`src/rtl/frame_scheduler.sv`:
```
// Game sequencer for the runner core: turns frame strobes and player input into
// per-frame update/start/game_rst pulses and keeps timer, speed and distance.
module frame_scheduler #(
    parameter int INIT_SPEED     = 6144,
    parameter int MAX_SPEED      = 13312,
    parameter int ACCEL          = 1,
    parameter int CLEAR_FRAMES   = 180,
    parameter int RESTART_FRAMES = 45,
    parameter int UPDATE_GAP     = 4
) (
    input  logic        clk,
    input  logic        rst,
    input  logic        frame_tick,
    input  logic        tick_ms,
    input  logic        jump,
    input  logic        crash,
    output logic        update,
    output logic [5:0]  timer,
    output logic        start,
    output logic        game_rst,
    output logic [14:0] speed,
    output logic        has_obstacles,
    output logic [25:0] distance,
    output logic        running
);

    localparam int GAP_W = (UPDATE_GAP > 2) ? $clog2(UPDATE_GAP) : 1;
    localparam int CLR_W = (CLEAR_FRAMES > 0) ? $clog2(CLEAR_FRAMES + 1) : 1;
    localparam int LCK_W = (RESTART_FRAMES > 0) ? $clog2(RESTART_FRAMES + 1) : 1;

    localparam logic [14:0]      INIT_S   = 15'(INIT_SPEED);
    localparam logic [14:0]      MAX_S    = 15'(MAX_SPEED);
    localparam logic [GAP_W-1:0] GAP_LOAD = GAP_W'(UPDATE_GAP - 1);
    localparam logic [CLR_W-1:0] CLR_MAX  = CLR_W'(CLEAR_FRAMES);
    localparam logic [LCK_W-1:0] LCK_MAX  = LCK_W'(RESTART_FRAMES);

    typedef enum logic [1:0] {
        S_IDLE,
        S_RUNNING,
        S_CRASHED,
        S_RESTART
    } state_t;

    state_t            r_state;
    state_t            w_state_nxt;
    logic              w_issue;
    logic              w_start_nxt;
    logic              w_game_rst_nxt;
    logic              w_reinit;
    logic [15:0]       w_speed_sum;
    logic [14:0]       w_speed_inc;

    logic              r_update;
    logic              r_start;
    logic              r_game_rst;
    logic              r_pending;
    logic [GAP_W-1:0]  r_gap_cnt;
    logic [5:0]        r_ms_cnt;
    logic [5:0]        r_timer;
    logic [14:0]       r_speed;
    logic [25:0]       r_distance;
    logic [CLR_W-1:0]  r_clear_cnt;
    logic [LCK_W-1:0]  r_lock_cnt;

    // NOTE: every signal driven here gets a default first, so no path leaves it unassigned (no latch).
    always_comb begin
        w_state_nxt    = r_state;
        w_issue        = 1'b0;
        w_start_nxt    = 1'b0;
        w_game_rst_nxt = 1'b0;
        w_reinit       = 1'b0;
        case (r_state)
            S_IDLE: begin
                if (jump) begin
                    w_state_nxt = S_RUNNING;
                    w_start_nxt = 1'b1;
                    w_reinit    = 1'b1;
                end
            end
            S_RUNNING: begin
                if (crash) begin
                    w_state_nxt = S_CRASHED;
                end else begin
                    w_issue = (frame_tick || r_pending) && (r_gap_cnt == '0);
                end
            end
            S_CRASHED: begin
                if (jump && (r_lock_cnt == LCK_MAX)) begin
                    w_state_nxt    = S_RESTART;
                    w_game_rst_nxt = 1'b1;
                end
            end
            S_RESTART: begin
                w_state_nxt = S_RUNNING;
                w_start_nxt = 1'b1;
                w_reinit    = 1'b1;
            end
            default: w_state_nxt = S_IDLE;
        endcase
    end

    // Saturating speed step; a speed already at or above the ceiling is held.
    always_comb begin
        w_speed_sum = {1'b0, r_speed} + 16'(ACCEL);
        if (r_speed >= MAX_S) begin
            w_speed_inc = r_speed;
        end else if (w_speed_sum > {1'b0, MAX_S}) begin
            w_speed_inc = MAX_S;
        end else begin
            w_speed_inc = w_speed_sum[14:0];
        end
    end

    // NOTE: sequential state uses non-blocking assignments so every register samples pre-edge values.
    always_ff @(posedge clk) begin
        if (rst) begin
            r_state     <= S_IDLE;
            r_update    <= 1'b0;
            r_start     <= 1'b0;
            r_game_rst  <= 1'b0;
            r_pending   <= 1'b0;
            r_gap_cnt   <= '0;
            r_ms_cnt    <= '0;
            r_timer     <= '0;
            r_speed     <= INIT_S;
            r_distance  <= '0;
            r_clear_cnt <= '0;
            r_lock_cnt  <= '0;
        end else begin
            r_state    <= w_state_nxt;
            r_update   <= w_issue;
            r_start    <= w_start_nxt;
            r_game_rst <= w_game_rst_nxt;
            r_pending  <= (r_state == S_RUNNING) && !crash && !w_issue
                          && (frame_tick || r_pending);

            if (w_reinit) begin
                r_gap_cnt <= '0;
            end else if (w_issue) begin
                r_gap_cnt <= GAP_LOAD;
            end else if (r_gap_cnt != '0) begin
                r_gap_cnt <= r_gap_cnt - 1'b1;
            end

            // A tick_ms coinciding with the update already belongs to the next interval.
            if (w_reinit) begin
                r_ms_cnt <= '0;
            end else if (w_issue) begin
                r_ms_cnt <= {5'd0, tick_ms};
            end else if ((r_state == S_RUNNING) && tick_ms && (r_ms_cnt != 6'd63)) begin
                r_ms_cnt <= r_ms_cnt + 6'd1;
            end

            if (w_issue) begin
                r_timer <= r_ms_cnt;
            end

            if (w_reinit) begin
                r_speed    <= INIT_S;
                r_distance <= '0;
            end else if (r_update) begin
                r_speed    <= w_speed_inc;
                r_distance <= r_distance + 26'(r_speed);
            end

            if (w_reinit) begin
                r_clear_cnt <= '0;
            end else if (w_issue && (r_clear_cnt != CLR_MAX)) begin
                r_clear_cnt <= r_clear_cnt + 1'b1;
            end

            if (w_reinit) begin
                r_lock_cnt <= '0;
            end else if ((r_state == S_CRASHED) && frame_tick && (r_lock_cnt != LCK_MAX)) begin
                r_lock_cnt <= r_lock_cnt + 1'b1;
            end
        end
    end

    assign update        = r_update;
    assign start         = r_start;
    assign game_rst      = r_game_rst;
    assign timer         = r_timer;
    assign speed         = r_speed;
    assign distance      = r_distance;
    assign has_obstacles = (r_clear_cnt == CLR_MAX);
    assign running       = (r_state == S_RUNNING);

endmodule
```
`config.mk`:
```
export PLATFORM = asap7
export DESIGN_NAME = frame_scheduler
export DESIGN_NICKNAME = d
export VERILOG_FILES = /design/src/rtl/frame_scheduler.sv
export SDC_FILE = /design/constraint.sdc
export NUM_CORES = 1
export LEC_CHECK = 0
export BUFFER_PORTS_ARGS = -buffer_cell BUFx4_ASAP7_75t_R
export CAP_MARGIN = 25
export CORE_MARGIN = 1
export CORE_UTILIZATION = 59
export CORNER = BC
export CTS_CLUSTER_SIZE = 40
export DETAILED_ROUTE_END_ITERATION = 8
export PLACE_DENSITY = 0.82
export SLEW_MARGIN = 20
export SYNTH_ARGS = -nofsm -noshare
export SYNTH_HDL_FRONTEND = slang
export SYNTH_SLANG_ARGS = --single-unit
```
`constraint.sdc`:
```
# times in ps, capacitances in fF
create_clock -name clk -period 381 [get_ports clk]
set_clock_uncertainty 5 [all_clocks]
set_input_delay 57.15 -clock clk [delete_from_list [all_inputs] [get_ports clk]]
set_output_delay 57.15 -clock clk [all_outputs]
set_load 0.5 [all_outputs]
```
==> results.yml <==
status:
  status: "complete, no violations"
grt:
  grt_pass1_vias: 3802
  grt.total_usage_pct: 8.171
  grt-ovfl-total: 0
  grt_pass1_wl_mm: 1.623
  grt_max_degree: 35
timing:
  rsz0062_at_grt: "false"
  setup_violations: 0
  period_share_pct: 81.65
  fin_setup_tns_ps: 0
  min_period_ps: 311.1
  tightest_slew_ps: 74.30
  holdWs_ps: 19.54
  slew_headroom_pct: 76.78
  fmax_ghz: 3.215
  drv_slew: 0
  hold_viol: 0
  setup_ws_ps: 69.93
logic_synthesis:
  ys_types: 42
  syn_nets: 493
  synth-seq-cells: 74
  yosysWarnings: 1
  avgSynthCellArea_um2: 0.1260
  synth-seq-area-share_pct: 35.23
  synthCells: 486
  synth_area_um2: 61.25
  ys.flop_type: "DFFHQNx1"
  async_reset_ff_share_pct: 0
critical_path:
  crit_path_end_kind: "flip-flop"
  worstPathRequired_ps: 415
  critical_path_class: "reg -> reg"
  critPathArrivalTime_ps: 345
  start_kind: "flip-flop"
  path_max_fanout: 9
  ff2ff_setup_slack_ps: 70
cts:
  cts_sinks: 74
  numCtsBuffers: 9
  cts_buffer_depth: 2
  htreeDepth: 3
  post-cts-setup-buffers: 0
  clock_latency_ps: 48
  clkTransAtPathRegs_ps: 29
  root_buffer: "BUFx2"
  cts_tree: "done"
  cts_resized: 0
  cts-hold-fix-buffers: 0
power_and_ir_drop:
  swShare_pct: 24.45
  leakage_uw: 0.04684
  p_switching_uw: 136.5
  p_per_area_nw_per_um2: 8148
  peakVddDrop_uv: 3140
  p_int_uw: 421.7
  pwr-share-seq_pct: 53.3
  clockPowerShare_pct: 40.3
  pwr-share-comb_pct: 6.4
  finalPower_uw: 558.3
floorplan:
  die_w_um: 12.19
  coreArea_um2: 101.4
  io_pins: 58
  die_h_um: 12.19
  rows: 37
  initial_core_util_pct: 60.39
  die_area_um2: 148.5
flow_run:
  cap_violations: 0
hold_path:
  hold_class: "in -> reg"
final_layout:
  layout-drive-gt1-share_pct: 38.67
  diodes: 0
  finalInstanceArea_um2: 68.51
  layout_commonest_cell: "DFFHQNx1"
  ff_latch_area_um2: 21.58
  multiInputGateArea_um2: 33.81
  final_cell_mix: "74 x DFFHQNx1, 64 x INVx1, 56 x BUFx4"
  syn2layout_area_growth_pct: 11.85
  n_fill_cell: 524
  final_nets: 527
placed_design:
  placed_cell_area_um2: 66.57
  pre_cts_slack_ps: 71.79
  place_congestion: 0.5335
  dp_hpwl_um: 743.9
  portBuffers: 56
route:
  drc: 0
  drt-vias-per-instance: 6.870
  drtIter0Drc: 83
  firstDrtPassIters: 3
  ant_nets: 0
  vias: 4115
  wl_um: 988
  wl_per_cell_um: 1.649
[worst max-delay path, cell delays in order, from the launching register on]
cell and delay (ps):
DFFHQNx1 63, AOI211x1 34, OR4x2 41, OR3x2 33
OR4x1 28, OR3x2 29, OR4x2 38, OA21x2 22
NOR2x2 7
[synthesized netlist by cell type (all sizes together), types with 2 or more instances]
cell | number | area share (%)
OA211 | 15 | 2.9
AOI21 | 6 | 1.1
OR3 | 35 | 5.2
NAND3 | 3 | 0.79
AND4 | 7 | 1.2
OR2 | 23 | 3.4
AND3 | 42 | 6.0
NAND2 | 28 | 4.1
OAI21 | 24 | 4.6
DFFHQN | 74 | 35
NOR2 | 10 | 1.5
OR5 | 2 | 0.38
BUF | 37 | 4.9
OR4 | 15 | 2.6
AO21 | 10 | 1.4
XOR2 | 7 | 1.8
XNOR2 | 29 | 7.6
INV | 64 | 4.6
MAJ | 12 | 2.6
AOI211 | 3 | 0.86
AND2 | 19 | 2.7
OA21 | 10 | 1.7
AO22 | 2 | 0.43
[logic make-up after synthesis]
logic type               share of synthesized area (%)
AO/OA/AOI/OAI                                    15.04
XOR/XNOR                                         9.450
adder cells (fa/ha/maj)                          2.904
buffers and inverters                            9.498
flip-flops                                       35.23
other                                          0.07141
AND/OR/NAND/NOR                                  27.80
[stage by stage]
stage,cells,util [%]
after floorplan,486,-
after global placement,582,65.50
after detailed placement,583,65.64
after CTS,599,67.55
after global routing,599,67.55
final,599,67.55
[per-layer routing]
layer  wire [um]  vias up  track usage [%]
M2           372     2226            16.82
M5            42        0            3.372
M1             -     1670                -
M7             0        -                0
M4            57       51            2.058
M6             0        0                0
M3           517      168            17.47
[worst paths after layout]
| path | start | to | depth (start not counted) |
|---|---|---|---|
| min | jump | game_rst | 2 |
| max | speed[11] | speed[13] | 8 |
| min reg2reg | distance[23] | distance[23] | 1 |
| max reg2reg | speed[11] | speed[13] | 8 |
[flip-flops by register name (all words and copies together), names as in the netlist, 2 cells and up]
signal / count
timer: 6
speed: 14
r_lock_cnt: 6
r_ms_cnt: 6
r_state: 2
r_clear_cnt: 8
distance: 26
r_gap_cnt: 2
[power groups by stage]
stage          clock network [uW]  registers [uW]  logic (uW)
6_report                      225             298        35.5
5_1_grt                       236             298        37.1
4_1_cts                       227             298        35.6
3_5_place_dp                    0             310        35.4
3_3_place_gp                    0             309        34.2
2_1_floorplan                   0             309        27.0
[area by class of cell]
type | instances | share of cell area, %
sequential | 74 | 31.50
clock buffer | 12 | 2.341
tap | 74 | 3.150
clock inverter | 4 | 0.4895
inverter | 64 | 4.086
timing repair buffer | 60 | 9.023
multi-input combinational | 310 | 49.35
tie | 1 | 0.06384
(Power assumes the default switching activity.)
